--- config.mk ---
export PLATFORM = ihp-sg13g2
export DESIGN_NAME = vlog_fsm_push_seq
export DESIGN_NICKNAME = d
export VERILOG_FILES = /design/src/rtl/vlog_fsm_push_seq.sv
export SDC_FILE = /design/constraint.sdc
export NUM_CORES = 1
export LEC_CHECK = 0
export ABC_AREA = 1
export BUFFER_PORTS_ARGS = -buffer_cell sg13g2_buf_2
export CORE_MARGIN = 20
export CORE_UTILIZATION = 44
export CTS_CLUSTER_SIZE = 6
export DETAILED_ROUTE_END_ITERATION = 8
export PLACE_DENSITY_LB_ADDON = 0.12
export SLEW_MARGIN = 10
export SYNTH_ARGS = -nofsm -noshare
export SYNTH_HDL_FRONTEND = slang
export SYNTH_SLANG_ARGS = --single-unit
--- constraint.sdc ---
create_clock -name clk -period 1.4 [get_ports clk]
set_clock_uncertainty 0.1 [all_clocks]
set_input_delay 0.28 -clock clk [delete_from_list [all_inputs] [get_ports clk]]
set_output_delay 0.28 -clock clk [all_outputs]
set_load 0.01 [all_outputs]
--- src/rtl/vlog_fsm_push_seq.sv ---
// Push sequencer: captures NUM_CH channel words on start, streams them in channel
// order over valid/ready, optionally appends a CRC beat, aborts on a stall timeout.

module vlog_fsm_push_seq_lane #(
    parameter int DATA_W = 8
) (
    input  logic              clk,
    input  logic              rst,
    input  logic              load,
    input  logic [DATA_W-1:0] din,
    output logic [DATA_W-1:0] dout
);
    always_ff @(posedge clk) begin
        if (rst)
            dout <= '0;
        else if (load)
            dout <= din;
    end
endmodule

module vlog_fsm_push_seq #(
    parameter int                NUM_CH      = 2,
    parameter int                DATA_W      = 8,
    parameter logic [DATA_W-1:0] CRC_POLY    = 8'h07,
    parameter logic [DATA_W-1:0] CRC_INIT    = 8'h00,
    parameter int                TIMEOUT_CYC = 16
) (
    input  logic                     clk,
    input  logic                     rst,
    input  logic                     start,
    input  logic                     crc_en,
    input  logic [NUM_CH*DATA_W-1:0] ch_data,
    output logic                     out_valid,
    output logic [DATA_W-1:0]        out_data,
    output logic                     out_last,
    input  logic                     out_ready,
    output logic                     busy,
    output logic                     done,
    output logic                     err,
    output logic [DATA_W-1:0]        crc_out
);
    localparam int IDX_W = (NUM_CH > 1) ? $clog2(NUM_CH) : 1;
    localparam int CNT_W = (TIMEOUT_CYC > 0) ? $clog2(TIMEOUT_CYC + 1) : 1;
    localparam logic [IDX_W-1:0] LAST_IDX = IDX_W'(NUM_CH - 1);

    typedef enum logic [1:0] {IDLE, PUSH, CRC} state_t;

    state_t                         state;
    logic                           crc_en_q;
    logic [DATA_W-1:0]              crc;
    logic [IDX_W-1:0]               ch_idx;
    logic [CNT_W-1:0]               stall_cnt;
    logic [NUM_CH-1:0][DATA_W-1:0]  word_q;
    logic [IDX_W-1:0]               nxt_idx;
    logic [DATA_W-1:0]              nxt_word;
    logic [DATA_W-1:0]              crc_nxt;
    logic                           cap;
    logic                           hs;
    logic                           stall;
    logic                           tmo;

    // MSB-first bitwise CRC over one word, no reflection, no final XOR.
    function automatic logic [DATA_W-1:0] crc_upd(input logic [DATA_W-1:0] c,
                                                  input logic [DATA_W-1:0] d);
        logic [DATA_W-1:0] r;
        logic              fb;
        r = c;
        for (int i = DATA_W - 1; i >= 0; i--) begin
            fb = r[DATA_W-1] ^ d[i];
            r  = (r << 1) ^ (fb ? CRC_POLY : '0);
        end
        return r;
    endfunction

    assign cap   = (state == IDLE) && start;
    assign hs    = out_valid && out_ready;
    assign stall = out_valid && !out_ready;
    assign tmo   = (TIMEOUT_CYC != 0) && stall && (stall_cnt == CNT_W'(TIMEOUT_CYC - 1));

    genvar g;
    generate
        for (g = 0; g < NUM_CH; g++) begin : g_lane
            vlog_fsm_push_seq_lane #(.DATA_W(DATA_W)) u_lane (
                .clk  (clk),
                .rst  (rst),
                .load (cap),
                .din  (ch_data[g*DATA_W +: DATA_W]),
                .dout (word_q[g])
            );
        end
    endgenerate

    always_comb begin
        nxt_idx  = ch_idx + IDX_W'(1);
        nxt_word = word_q[0];
        for (int i = 0; i < NUM_CH; i++)
            if (nxt_idx == IDX_W'(i))
                nxt_word = word_q[i];
        crc_nxt = crc_upd(crc, out_data);
    end

    always_ff @(posedge clk) begin
        if (rst) begin
            state     <= IDLE;
            crc_en_q  <= 1'b0;
            crc       <= '0;
            ch_idx    <= '0;
            stall_cnt <= '0;
            out_valid <= 1'b0;
            out_data  <= '0;
            out_last  <= 1'b0;
            busy      <= 1'b0;
            done      <= 1'b0;
            err       <= 1'b0;
            crc_out   <= '0;
        end else begin
            done <= 1'b0;
            err  <= 1'b0;
            case (state)
                IDLE: begin
                    stall_cnt <= '0;
                    if (start) begin
                        crc_en_q  <= crc_en;
                        crc       <= CRC_INIT;
                        ch_idx    <= '0;
                        out_valid <= 1'b1;
                        out_data  <= ch_data[DATA_W-1:0];
                        out_last  <= (NUM_CH == 1) && !crc_en;
                        busy      <= 1'b1;
                        state     <= PUSH;
                    end
                end
                PUSH: begin
                    if (hs) begin
                        stall_cnt <= '0;
                        crc       <= crc_nxt;
                        if (ch_idx == LAST_IDX) begin
                            if (crc_en_q) begin
                                out_data <= crc_nxt;
                                out_last <= 1'b1;
                                state    <= CRC;
                            end else begin
                                out_valid <= 1'b0;
                                out_last  <= 1'b0;
                                busy      <= 1'b0;
                                done      <= 1'b1;
                                crc_out   <= crc_nxt;
                                state     <= IDLE;
                            end
                        end else begin
                            ch_idx   <= nxt_idx;
                            out_data <= nxt_word;
                            out_last <= (nxt_idx == LAST_IDX) && !crc_en_q;
                        end
                    end else if (tmo) begin
                        stall_cnt <= '0;
                        out_valid <= 1'b0;
                        out_last  <= 1'b0;
                        busy      <= 1'b0;
                        err       <= 1'b1;
                        state     <= IDLE;
                    end else if (stall) begin
                        stall_cnt <= stall_cnt + CNT_W'(1);
                    end
                end
                CRC: begin
                    // crc already holds the channel-only CRC; the CRC beat is not folded in.
                    if (hs) begin
                        stall_cnt <= '0;
                        out_valid <= 1'b0;
                        out_last  <= 1'b0;
                        busy      <= 1'b0;
                        done      <= 1'b1;
                        crc_out   <= crc;
                        state     <= IDLE;
                    end else if (tmo) begin
                        stall_cnt <= '0;
                        out_valid <= 1'b0;
                        out_last  <= 1'b0;
                        busy      <= 1'b0;
                        err       <= 1'b1;
                        state     <= IDLE;
                    end else if (stall) begin
                        stall_cnt <= stall_cnt + CNT_W'(1);
                    end
                end
                default: state <= IDLE;
            endcase
        end
    end
endmodule
======== After elaboration in Yosys (flattened, before gate mapping) ========
Cells that the tools add are included.
operators by class
  bitwise operators ....................... 17
  magnitude comparators ................... 0
  $add $sub $neg .......................... 2
  shift operators ......................... 0
  multiply operators ...................... 0
  div/mod/pow operators ................... 0
  reductions and logical operators ........ 22
  mux-type cells .......................... 60
  equality and inequality tests ........... 12
operators with widths
  operator             number
  $mux 8               11
  $xor 8x3->8          8
  $pmux 8 s2           3
  $mux 3               8
  $mux 1               22
  $mux 5               3
  $mux 2               6
  $ne 2x2->1 const B   5
  $pmux 5 s2           1
  $ne 3x3->1 const B   3
  $pmux 1 s3           3
  $reduce_and 2->1     4
  $reduce_and 4->1     2
  $xor 1x1->1          8
  $pmux 2 s3           1
  $reduce_bool 2->1    3
  $add 5x1->5 const B  1
  $eq 5x4->1 const B   1
  $logic_and 1x1->1    5
  $reduce_and 5->1     1
  $ne 4x1->1 const B   1
  $pmux 1 s2           2
  $reduce_and 3->1     1
  $reduce_bool 3->1    1
  8 further kinds      9
storage, ports and cells
  input port bits ......................... 21
  word-level logic and storage cells ...... 127
  output and inout bits ................... 21
  register bits ........................... 54
  latch bits .............................. 0
  memory bits (writable) .................. 0
  bits in read-only memories .............. 0
  memories kept ........................... 0

======== Longest topological paths before layout ========
Gate-level depths: netlist of the first run.
  depth after elaboration ................. 28
  mapped depth ............................ 10
  depth with buffers taken out ............ 10

======== Cells and area by module ========
A second synthesis of the first run with hierarchy kept.
second synthesis, totals
  cells, all modules ...................... 323
  area, all modules ....................... 4,679.2 um^2
modules (own cells, without submodules)
  module                  seq. area each (um^2)  instances  area each (um^2)  cells each
  vlog_fsm_push_seq       1,812.6                1          3,801.0           263
  vlog_fsm_push_seq_lane  391.9                  1          878.2             60

======== Worst setup path after synthesis of the first run ========
OpenSTA, ideal clock, no wires.
  path type ............................... input-to-reg
  start point ............................. input port out_ready
  end point ............................... register out_data[7]
  required time ........................... 1.175 ns
  stages .................................. 7
  data arrival time ....................... 0.952 ns
  library setup time ...................... 0.125 ns
  buffers on the path ..................... 0
  slack ................................... 0.223 ns
  cell sequence ........................... nand2_1 > nor2_2 > nor2_2 > nor2_2 > inv_4 > a21oi_1 > a21oi_1
on the way
  longest elaborated chain between the ends .. 3
ends and longest elaborated chain
  item                               RTL line  RTL
  start, declared                    36        input logic out_ready,
  $logic_and 1x1->1                  76        assign hs = out_valid && out_ready;
  $ne 2x2->1 (no source line)        --
  $reduce_and 4->1 (no source line)  --
  end signal, assigned               127       out_data <= ch_data[DATA_W-1:0];
  end signal, assigned               139       out_data <= crc_nxt;
  end signal, assigned               152       out_data <= nxt_word;
  end, declared                      34        output logic [DATA_W-1:0] out_data,
No other way between the ends.
A chain may end at the register's enable or synchronous reset.

======== Final worst setup path of the first run ========
  start point ............................. register state[1]
  end point ............................... register out_data[1]
on the way
  longest elaborated chain between the ends .. 3
  elaborated cells on any way between the ends .. 8
  classes of those cells .................. eq/ne (4); mux (1); reduce/logical (3)
ends and longest elaborated chain
  item                                                       RTL line  RTL
  start, declared                                            48        state_t state;
  start signal, assigned                                     104       state <= IDLE;
  start signal, assigned                                     130       state <= PUSH;
  start signal, assigned                                     141       state <= CRC;
  $eq 2x1->1 / $logic_not 2->1 (equally long branches)       119       case (state)
  $ne 3x3->1 (no source line), or another cell as far along  --
  $reduce_and 4->1 (no source line)                          --
Parallel ways exist; a longest one is shown, timed or not.

==> load_flow_metrics.sql, run 1 <==
INSERT INTO impl_metrics (metric_group, metric, value, unit) VALUES
('power_and_ir_drop', 'power.density', '515', 'mW/mm^2'),
('sta', 'summed_negative_setup_slack_over_all_endpoints', '0', 'ns'),
('sta', 'clock.fmax', '776', 'MHz'),
('cts', 'clkLatencyLatePin', '0.23', 'ns'),
('sta', 'period_share', '92.0', '%'),
('sta', 'finalSetupViolations', '0', ''),
('power_and_ir_drop', 'worst_ir_drop_vdd', '2960', 'uV'),
('global_route', 'grt_pass1_vias', '2244', ''),
('floorplanning', 'fp.dieH', '140', 'um'),
('detailed_routing', 'route.detailed.wl_per_inst', '19.9', 'um'),
('min_path', 'hp-class', 'in2reg', ''),
('detailed_routing', 'drt_drc_violations_left', '0', ''),
('sta', 'setup_repair_after_global_routing_missed_its_margin', 'yes', ''),
('setup_path', 'required', '1.41', 'ns'),
('cells_and_area', 'synthToLayoutAreaGrowth', '21.2', '%'),
('logic_synthesis', 'yosysWarningCount', '1', ''),
('floorplanning', 'rows', '25', ''),
('setup_path', 'critical_path_arrival', '1.29', 'ns'),
('setup_path', 'setup.worst_path.start_class', 'register', ''),
('sta', 'slew-limit-headroom', '89.9', '%'),
('logic_synthesis', 'synth_common_cells', 'sg13g2_a21oi_1 (65), sg13g2_dfrbpq_1 (45), sg13g2_o21ai_1 (35)', ''),
('floorplanning', 'die-width', '140', 'um'),
('setup_path', 'cp_common_cell', 'sg13g2_nor2_2', ''),
('cts', 'clock_sink_count', '45', ''),
('cells_and_area', 'num_antenna_cells', '0', ''),
('logic_synthesis', 'synth_top_cell_by_area', 'sg13g2_dfrbpq_1', ''),
('detailed_routing', 'route.metal4.wl', '128', 'um'),
('sta', 'hold_violations', '0', ''),
('global_route', 'grt_antenna_before_repair', '0', ''),
('global_route', 'grt_pass1_wl', '13.1', 'mm'),
('detailed_routing', 'vias', '2139', ''),
('sta', 'timing_max_transition_violations_final', '0', ''),
('logic_synthesis', 'synthesis.area', '0.00441', 'mm^2'),
('logic_synthesis', 'synthesis.area_per_instance', '14.8', 'um^2'),
('cells_and_area', 'design.final.nets', '426', ''),
('global_route', 'grt_remaining_overflow', '0', ''),
('placed_design', 'dp.final_hpwl', '6.60', 'mm'),
('logic_synthesis', 'post_synthesis_sequential_element_count', '45', ''),
('cts', 'clockRootBuffer', 'sg13g2_buf_4', ''),
('cells_and_area', 'finalNonFillerCells', '406', ''),
('cts', 'clockBufferDepth', '2', ''),
('cts', 'postCtsHoldBufs', '0', ''),
('detailed_routing', 'detail_route.wirelength', '8.10', 'mm'),
('logic_synthesis', 'synthMostInstantiatedCell', 'sg13g2_a21oi_1', ''),
('placed_design', 'port-buffer-count', '41', ''),
('sta', 'min_period', '1.29', 'ns'),
('setup_path', 'timing.setup.critical_path_class', 'reg2reg', ''),
('floorplanning', 'die_area', '0.0196', 'mm^2'),
('run', 'maxCapViolCount', '0', ''),
('power_and_ir_drop', 'leakagePower', '272', 'nW'),
('setup_path', 'critPathMaxFanout', '6', ''),
('run_status', 'status', 'finished, final reports clean', ''),
('logic_synthesis', 'part_of_the_yosys_area_used_for_sequential_elements', '50.0', '%'),
('cts', 'cts-htree-levels', '3', ''),
('cells_and_area', 'post_route_cells_drive_above_1_share', '15.8', '%'),
('floorplanning', 'tap-cell-count', '0', ''),
('floorplanning', 'initial_utilization', '46.7', '%'),
('cts', 'number_of_clock_buffers_inserted_by_tritoncts', '9', ''),
('floorplanning', 'placeableCoreArea', '0.00943', 'mm^2'),
('detailed_routing', 'detailroute.wirelength.metal3', '3.51', 'mm'),
('sta', 'drv_fanout', '0', ''),
('placed_design', 'placedCellCount', '391', ''),
('logic_synthesis', 'postSynth.topFlopCell', 'sg13g2_dfrbpq_1', ''),
('placed_design', 'globalplace.congestion', '0.489', ''),
('logic_synthesis', 'yosys.area.top_type_share', '50.0', '%'),
('detailed_routing', 'metal2_length', '4.46', 'mm'),
('logic_synthesis', 'post_synth_main_area_contributors', 'sg13g2_dfrbpq_1 (50%), sg13g2_a21oi_1 (13%), sg13g2_o21ai_1 (7.2%), sg13g2_nand2_1 (5.4%), sg13g2_inv_1 (4.1%)', ''),
('detailed_routing', 'drt-vias-per-instance', '5.27', ''),
('sta', 'max_slew.worst_pin.slew', '0.252', 'ns'),
('cells_and_area', 'post-route-util', '56.6', '%'),
('cts', 'cts.reportedPaths.clkPinSlew', '0.05', 'ns');
==> per-layer routing <==
metal   global-route usage (%)  part of all wire [%]  up-vias
Metal1                       -                     -     1205
Metal2                    14.8                    55      908
Metal3                    9.40                    43       26
Metal4                       0                   1.6        0
Metal5                       0                     0        -
==> placed cells by master (no fill, tap or decap), types with 7 or more instances in the layout <==
master / instances
sg13g2_a21oi_1: 65
sg13g2_tiehi: 45
sg13g2_dfrbpq_1: 43
sg13g2_buf_2: 41
sg13g2_inv_1: 36
sg13g2_o21ai_1: 35
sg13g2_nand2_1: 31
sg13g2_buf_1: 24
sg13g2_nor2_1: 15
sg13g2_xnor2_1: 12
sg13g2_nand3_1: 10
sg13g2_buf_4: 9
sg13g2_xor2_1: 7
sg13g2_nor3_1: 7
==> final timing paths <==
| kind | depth (start not counted) | slack (ns) | startpoint | to |
|---|---|---|---|---|
| worst max-delay path | 8 | 0.11 | state[1] | out_data[1] |
| worst min-delay path | 3 | 0.15 | ch_data[8] | g_lane[1].u_lane.dout[0] |
| worst max register to register | 8 | 0.11 | state[1] | out_data[1] |
| worst min register to register | 2 | 0.19 | stall_cnt[2] | stall_cnt[2] |
==> where the power goes <==
group	total [mW]	internal [mW]	switching, mW
clock	0.528	0.243	0.285
combinational	0.387	0.142	0.245
sequential	1.83	1.81	0.0279
total	2.75	2.19	0.558
==> critical path: cells and delay by family (launching register included) <==
family | cells | cell delay [ns]
buffers and inverters | 2 | 0.24
and+or+nand+nor | 4 | 0.45
DFF | 1 | 0.22
AOI/OAI and AO/OA | 2 | 0.16
==> registers in the layout, summed over array words and instances (netlist names) <==
name,flops
done,1
err,1
g_lane.u_lane.dout,8
out_valid,1
state,2
crc_en_q,1
ch_idx,1
stall_cnt,5
crc_out,8
out_last,1
out_data,8
crc,8
==> area by class of cell <==
| cell class | instances | area [um^2] |
|---|---|---|
| Sequential cell | 45 | 2210 |
| Fill cell | 548 | 4090 |
| Timing Repair Buffer | 65 | 546 |
| Clock inverter | 3 | 16.3 |
| Clock buffer | 9 | 131 |
| Inverter | 35 | 198 |
| Tie cell | 45 | 327 |
| Multi-Input combinational cell | 204 | 1920 |
==> kinds of logic after synthesis <==
family                 share of synthesized area [%]
XOR/XNOR                                        6.26
buffers and inverters                           6.51
AO/OA/AOI/OAI                                   22.4
flip-flops                                      50.0
AND/OR/NAND/NOR                                 14.6
other                                          0.165
==> per-stage QoR <==
step / hold slack (ns) / instance area [um^2] / setup slack [ns] / total power, mW
final: 0.153 / 5340 / 0.112 / 2.75
after floorplan: 0.162 / 4730 / 0.223 / 2.11
after global routing: 0.133 / 5340 / -0.00138 / 2.87
after global placement: 0.176 / 5160 / 0.0673 / 2.23
after CTS: 0.141 / 5310 / 0.0357 / 2.76
after detailed placement: 0.175 / 5160 / 0.0604 / 2.23
==> what timing repair did <==
action / in CTS / in global routing
setup buffers: 0 / 3
endpoints found under the setup margin: 0 / 5
resized for setup: 0 / 4
Note: power is estimated with default switching activity, not from simulation.
==> inputs of run 2 (changes only) <==
--- a/config.mk
+++ b/config.mk
@@ -6,12 +6,12 @@
 export NUM_CORES = 1
 export LEC_CHECK = 0
 export ABC_AREA = 1
-export BUFFER_PORTS_ARGS = -buffer_cell sg13g2_buf_2
+export BUFFER_PORTS_ARGS = -buffer_cell sg13g2_buf_1
 export CORE_MARGIN = 20
 export CORE_UTILIZATION = 44
 export CTS_CLUSTER_SIZE = 6
 export DETAILED_ROUTE_END_ITERATION = 8
-export PLACE_DENSITY_LB_ADDON = 0.12
+export PLACE_DENSITY = 0.66
 export SLEW_MARGIN = 10
 export SYNTH_ARGS = -nofsm -noshare
 export SYNTH_HDL_FRONTEND = slang
==> load_flow_metrics.sql, run 2 (synthesized netlist as in run 1, its figures left out) <==
INSERT INTO impl_metrics (metric_group, metric, value, unit) VALUES
('cts', 'cts-htree-levels', '3', ''),
('sta', 'period_share', '91.9', '%'),
('placed_design', 'placedCellCount', '392', ''),
('global_route', 'grt_max_degree', '9', ''),
('power_and_ir_drop', 'power_frac_clock', '19.5', '%'),
('power_and_ir_drop', 'worst_ir_drop_vdd', '5670', 'uV'),
('detailed_routing', 'drt_antenna_net_count', '0', ''),
('cells_and_area', 'layout.cells.most_common', 'sg13g2_a21oi_1', ''),
('floorplanning', 'fp.dieH', '140', 'um'),
('global_route', 'grt_remaining_overflow', '0', ''),
('floorplanning', 'die-width', '140', 'um'),
('sta', 'slew-limit-headroom', '90.3', '%'),
('global_route', 'grt_pass1_wl', '13.2', 'mm'),
('setup_path', 'timing.setup.critical_path_class', 'reg2reg', ''),
('power_and_ir_drop', 'p_sw_share', '20.5', '%'),
('min_path', 'hp-class', 'in2reg', ''),
('sta', 'hold-worst-slack', '0.142', 'ns'),
('cells_and_area', 'synthToLayoutAreaGrowth', '19.5', '%'),
('floorplanning', 'tap-cell-count', '0', ''),
('setup_path', 'crit_buf_inv', '0', ''),
('sta', 'finalSetupViolations', '0', ''),
('global_route', 'grt_antenna_before_repair', '0', ''),
('floorplanning', 'initial_utilization', '46.7', '%'),
('detailed_routing', 'drt_drc_violations_left', '0', ''),
('global_route', 'grt_pass1_vias', '2211', ''),
('detailed_routing', 'drt-pass1-iter-count', '4', ''),
('power_and_ir_drop', 'leakagePower', '271', 'nW'),
('cts', 'postCtsHoldBufs', '0', ''),
('placed_design', 'port-buffer-count', '41', ''),
('sta', 'max_slew.worst_pin.slew', '0.244', 'ns'),
('sta', 'min_period', '1.29', 'ns'),
('power_and_ir_drop', 'power.density', '520', 'mW/mm^2'),
('cells_and_area', 'most-common-layout-cells', 'sg13g2_a21oi_1 (65), sg13g2_buf_1 (61), sg13g2_tiehi (45), sg13g2_dfrbpq_1 (44)', ''),
('cts', 'clockBufferDepth', '2', ''),
('sta', 'clock.fmax', '777', 'MHz'),
('sta', 'hold_violations', '0', ''),
('power_and_ir_drop', 'combinationalPowerShare', '13.5', '%'),
('floorplanning', 'placeableCoreArea', '0.00943', 'mm^2'),
('setup_path', 'critical_path.max_stage_delay', '0.24', 'ns'),
('detailed_routing', 'drt-vias-per-instance', '5.23', ''),
('power_and_ir_drop', 'power.share.sequential', '67.0', '%'),
('detailed_routing', 'drt_iter0_drc', '93', ''),
('setup_path', 'critical_path_arrival', '1.29', 'ns'),
('power_and_ir_drop', 'total_power', '2.74', 'mW'),
('cts', 'clockRootBuffer', 'sg13g2_buf_4', ''),
('cts', 'number_of_clock_buffers_inserted_by_tritoncts', '9', ''),
('detailed_routing', 'vias', '2119', ''),
('setup_path', 'crit_path_cell_trace', 'xnor2_1 -> xnor2_1 -> nand3_1 -> nand2_2 -> nand2_1 -> nand2_1 -> nand2_1 -> a21oi_1', ''),
('cells_and_area', 'post_route_cells_drive_above_1_share', '6.42', '%'),
('setup_path', 'setup.worst_path.end_class', 'register', ''),
('setup_path', 'required', '1.41', 'ns'),
('detailed_routing', 'route.detailed.wl_per_inst', '20.3', 'um'),
('detailed_routing', 'route.metal4.wl', '99', 'um'),
('setup_path', 'setup.worst_path.start_class', 'register', ''),
('floorplanning', 'rows', '25', ''),
('global_route', 'grtUsageTotal', '5.98', '%'),
('cells_and_area', 'num_antenna_cells', '0', ''),
('floorplanning', 'die_area', '0.0196', 'mm^2'),
('floorplanning', 'ioPinCount', '42', ''),
('placed_design', 'globalplace.congestion', '0.490', ''),
('power_and_ir_drop', 'switchingPower', '0.562', 'mW'),
('run_status', 'status', 'finished, final reports clean', ''),
('cts', 'tritoncts_clock_tree', 'built', ''),
('sta', 'summed_negative_setup_slack_over_all_endpoints', '0', 'ns'),
('placed_design', 'dp.final_hpwl', '6.64', 'mm'),
('cts', 'clkLatencyLatePin', '0.23', 'ns'),
('setup_path', 'path_delay_family', 'simple AND/OR/NAND/NOR gates', ''),
('detailed_routing', 'detailroute.wirelength.metal3', '3.43', 'mm'),
('cts', 'cts.reportedPaths.clkPinSlew', '0.05', 'ns'),
('setup_path', 'cp_common_cell', 'sg13g2_nand2_1', ''),
('detailed_routing', 'detail_route.wirelength', '8.21', 'mm'),
('run', 'maxCapViolCount', '0', ''),
('cells_and_area', 'design.final.nets', '425', ''),
('setup_path', 'cpMaxStageDelayCell', 'sg13g2_dfrbpq_1', ''),
('setup_path', 'critPathMaxFanout', '4', ''),
('cells_and_area', 'finalNonFillerCells', '405', ''),
('sta', 'setup_repair_after_global_routing_missed_its_margin', 'no', ''),
('detailed_routing', 'metal2_length', '4.68', 'mm'),
('sta', 'drv_fanout', '0', ''),
('power_and_ir_drop', 'power.internal', '2.17', 'mW'),
('cts', 'clock_sink_count', '45', ''),
('sta', 'timing_max_transition_violations_final', '0', '');
## run 2: repair_timing
item,CTS,global route
setup endpoints to repair,0,5
resized for setup,0,4
setup buffers,0,1
## run 2: cell type report
class,instances,area (um^2)
multi-input combinational,204,1920
fill,575,4170
clock inverter,3,16.3
tie,45,327
timing repair buffer,64,470
clock buffer,9,131
sequential,45,2210
inverter,35,200
## run 2: path summary, 6_finish.rpt
kind	start	endpoint	slack [ns]	depth (start not counted)
max	crc[7]	crc_out[2]	0.11	8
min	ch_data[11]	g_lane[1].u_lane.dout[3]	0.14	3
max reg2reg	crc[7]	crc_out[2]	0.11	8
min reg2reg	stall_cnt[2]	stall_cnt[2]	0.19	2
## run 2: worst reg2reg max path: stages (launching register included)
cell,delay (ns)
sg13g2_dfrbpq_1,0.24
sg13g2_xnor2_1,0.17
sg13g2_xnor2_1,0.15
sg13g2_nand3_1,0.15
sg13g2_nand2_2,0.09
sg13g2_nand2_1,0.08
sg13g2_nand2_1,0.07
sg13g2_nand2_1,0.06
sg13g2_a21oi_1,0.06
## run 2: per-stage QoR
step	utilization [%]	cell area [um^2]	setup slack (ns)
after floorplan	-	4730	0.223
after global placement	54.1	5100	0.115
after detailed placement	54.1	5100	0.0992
after CTS	55.6	5250	0.0833
after global routing	55.8	5270	0.00138
final	55.8	5270	0.113
## run 2: power by group through the flow
stage	clock (mW)	sequential [mW]	combinational, mW
final	0.534	1.83	0.371
after global routing	0.597	1.83	0.420
after CTS	0.553	1.83	0.368
after detailed placement	0	1.85	0.366
after global placement	0	1.85	0.362
after floorplan	0	1.85	0.254
## run 2: layer usage
metal | vias up | part of all wire (%) | global-route usage, %
Metal2 | 903 | 57 | 15.9
Metal3 | 16 | 42 | 8.93
Metal5 | - | 0 | 0
Metal1 | 1200 | - | -
Metal4 | 0 | 1.2 | 0
==> inputs of run 3 (changes only) <==
--- a/config.mk
+++ b/config.mk
@@ -11,8 +11,8 @@
 export CORE_UTILIZATION = 44
 export CTS_CLUSTER_SIZE = 6
 export DETAILED_ROUTE_END_ITERATION = 8
-export PLACE_DENSITY = 0.66
-export SLEW_MARGIN = 10
+export PLACE_DENSITY = 0.68
+export SLEW_MARGIN = 20
 export SYNTH_ARGS = -nofsm -noshare
 export SYNTH_HDL_FRONTEND = slang
 export SYNTH_SLANG_ARGS = --single-unit
==> constraint.sdc (replaced) <==
create_clock -name clk -period 1.1 [get_ports clk]
set_clock_uncertainty 0.1 [all_clocks]
set_input_delay 0.22 -clock clk [delete_from_list [all_inputs] [get_ports clk]]
set_output_delay 0.22 -clock clk [all_outputs]
set_load 0.01 [all_outputs]
==> load_flow_metrics.sql, run 3 (synthesized netlist as in run 1, its figures left out) <==
INSERT INTO impl_metrics (metric_group, metric, value, unit) VALUES
('run_status', 'status', 'finished, violations left', ''),
('run_status', 'failed_checks', 'setup timing', ''),
('setup_path', 'setup.worst_path.end_class', 'register', ''),
('cells_and_area', 'synthToLayoutAreaGrowth', '35.8', '%'),
('cells_and_area', 'most-common-layout-cells', 'sg13g2_buf_1 (110), sg13g2_a21oi_1 (53), sg13g2_tiehi (45), sg13g2_o21ai_1 (35), sg13g2_dfrbpq_1 (32)', ''),
('global_route', 'grt_pass1_vias', '2452', ''),
('floorplanning', 'die-width', '140', 'um'),
('sta', 'clock.fmax', '823', 'MHz'),
('sta', 'timing_max_transition_violations_final', '0', ''),
('cells_and_area', 'design.final.nets', '485', ''),
('cells_and_area', 'num_antenna_cells', '0', ''),
('min_path', 'hp-class', 'in2reg', ''),
('sta', 'period_share', '110', '%'),
('global_route', 'grt_antenna_before_repair', '0', ''),
('detailed_routing', 'drt-vias-per-instance', '5.09', ''),
('detailed_routing', 'drt_antenna_net_count', '0', ''),
('global_route', 'grt_max_degree', '9', ''),
('floorplanning', 'die_area', '0.0196', 'mm^2'),
('setup_path', 'cpMaxStageDelayCell', 'sg13g2_dfrbpq_2', ''),
('setup_path', 'crit_path_cell_trace', 'xnor2_1 -> xnor2_1 -> nand3_1 -> nand2_2 -> nand2_2 -> nand2_2 -> nand2_2 -> a21oi_2', ''),
('floorplanning', 'rows', '25', ''),
('setup_path', 'cp_common_cell', 'sg13g2_nand2_2', ''),
('sta', 'max_slew.worst_pin.slew', '0.187', 'ns'),
('detailed_routing', 'detail_route.wirelength', '9.10', 'mm'),
('detailed_routing', 'drt-pass1-iter-count', '4', ''),
('placed_design', 'dp.final_hpwl', '7.30', 'mm'),
('setup_path', 'critPathMaxFanout', '3', ''),
('setup_path', 'timing.setup.critical_path_class', 'reg2reg', ''),
('sta', 'drv_fanout', '0', ''),
('power_and_ir_drop', 'leakagePower', '240', 'nW'),
('power_and_ir_drop', 'power.density', '620', 'mW/mm^2'),
('sta', 'setup_repair_after_global_routing_missed_its_margin', 'yes', ''),
('global_route', 'grt_remaining_overflow', '0', ''),
('cts', 'cts.reportedPaths.clkPinSlew', '0.05', 'ns'),
('floorplanning', 'tap-cell-count', '0', ''),
('placed_design', 'dp_worst_setup_slack', '-0.115', 'ns'),
('cells_and_area', 'post_route_cells_drive_above_1_share', '18.6', '%'),
('cells_and_area', 'post-route-util', '63.4', '%'),
('detailed_routing', 'drt_drc_violations_left', '0', ''),
('global_route', 'grtUsageTotal', '6.60', '%'),
('run', 'maxCapViolCount', '0', ''),
('cts', 'clockRootBuffer', 'sg13g2_buf_4', ''),
('floorplanning', 'fp.dieH', '140', 'um'),
('sta', 'finalWorstSetupSlack', '-0.115', 'ns'),
('setup_path', 'critical_path.max_stage_delay', '0.21', 'ns'),
('detailed_routing', 'vias', '2388', ''),
('cts', 'postCtsHoldBufs', '0', ''),
('detailed_routing', 'drt_iter0_drc', '119', ''),
('global_route', 'groute.layer.metal3.usage', '9.83', '%'),
('global_route', 'grt_pass1_wl', '14.7', 'mm'),
('floorplanning', 'ioPinCount', '42', ''),
('power_and_ir_drop', 'worst_ir_drop_vdd', '6320', 'uV'),
('setup_path', 'setup.worst_path.start_class', 'register', ''),
('global_route', 'groute.layer.metal4.usage', '0', '%'),
('cts', 'cts-htree-levels', '3', ''),
('sta', 'hold_violations', '0', ''),
('detailed_routing', 'route.detailed.wl_per_inst', '19.4', 'um'),
('global_route', 'grt_util_metal2', '17.5', '%'),
('setup_path', 'path_delay_family', 'simple AND/OR/NAND/NOR gates', ''),
('global_route', 'grt-busiest-layer', 'Metal2', ''),
('cts', 'clock_sink_count', '45', ''),
('setup_path', 'critical_path_arrival', '1.22', 'ns'),
('sta', 'slew-limit-headroom', '92.5', '%'),
('setup_path', 'required', '1.11', 'ns'),
('cts', 'tritoncts_clock_tree', 'built', ''),
('cells_and_area', 'layout.cells.most_common', 'sg13g2_buf_1', ''),
('setup_path', 'crit_buf_inv', '0', ''),
('cells_and_area', 'finalNonFillerCells', '469', ''),
('cts', 'clkLatencyLatePin', '0.23', 'ns'),
('sta', 'finalSetupViolations', '17', ''),
('floorplanning', 'initial_utilization', '46.7', '%'),
('sta', 'min_period', '1.21', 'ns'),
('cts', 'clockBufferDepth', '2', ''),
('placed_design', 'port-buffer-count', '41', ''),
('sta', 'summed_negative_setup_slack_over_all_endpoints', '-0.969', 'ns'),
('placed_design', 'globalplace.congestion', '0.493', ''),
('floorplanning', 'placeableCoreArea', '0.00943', 'mm^2'),
('placed_design', 'placedCellCount', '441', ''),
('cts', 'number_of_clock_buffers_inserted_by_tritoncts', '9', ''),
('sta', 'hold-worst-slack', '0.0808', 'ns');
run 3: cell types whose count changed in the layout (fill, tap and decap cells not counted), sizes merged:
cell  previous run  this run
buf             73       137
run 3: layout make-up:
type                       instances  area (um^2)
fill                             540         3450
multi-input combinational        204         2040
inverter                          35          216
timing repair buffer             124         1000
tie                               45          327
clock buffer                      13          160
sequential                        45         2230
clock inverter                     3         16.3
run 3: through the flow:
| stage | power, mW | area, um^2 |
|---|---|---|
| after floorplan | 2.70 | 4780 |
| after global placement | 2.91 | 5560 |
| after detailed placement | 2.92 | 5560 |
| after CTS | 3.70 | 5840 |
| after global routing | 3.89 | 5980 |
| final | 3.71 | 5980 |
run 3: layer usage:
| layer | vias up | routed length [um] | part of all wire [%] |
|---|---|---|---|
| Metal2 | 1003 | 5040 | 55 |
| Metal3 | 55 | 3710 | 41 |
| Metal5 | - | 0 | 0 |
| Metal1 | 1330 | - | - |
| Metal4 | 0 | 349 | 3.8 |
run 3: what timing repair did:
item                                    in CTS  in global routing
setup buffers                                4                  8
gates resized for setup                     20                 24
pin swaps                                   10                 15
endpoints found under the setup margin      24                 41
run 3: worst register-to-register path: stages (launching register included):
cell and delay (ns):
sg13g2_dfrbpq_2 0.21, sg13g2_xnor2_1 0.14, sg13g2_xnor2_1 0.17, sg13g2_nand3_1 0.17, sg13g2_nand2_2 0.08, sg13g2_nand2_2 0.06, sg13g2_nand2_2 0.04, sg13g2_nand2_2 0.06
sg13g2_a21oi_2 0.06
run 3: report_power, final:
part	internal, mW	switching [mW]	total (mW)
Combinational	0.259	0.383	0.642
Sequential	2.30	0.0269	2.33
Clock	0.350	0.388	0.738
run 3: path summary, 6_finish.rpt:
kind	endpoint	slack [ns]	startpoint	cells past startpoint
worst max-delay path	crc_out[2]	-0.11	out_data[7]	8
worst min register to register	stall_cnt[2]	0.19	stall_cnt[2]	2
worst max register to register	crc_out[2]	-0.11	out_data[7]	8
worst min-delay path	g_lane[1].u_lane.dout[5]	0.08	ch_data[13]	3
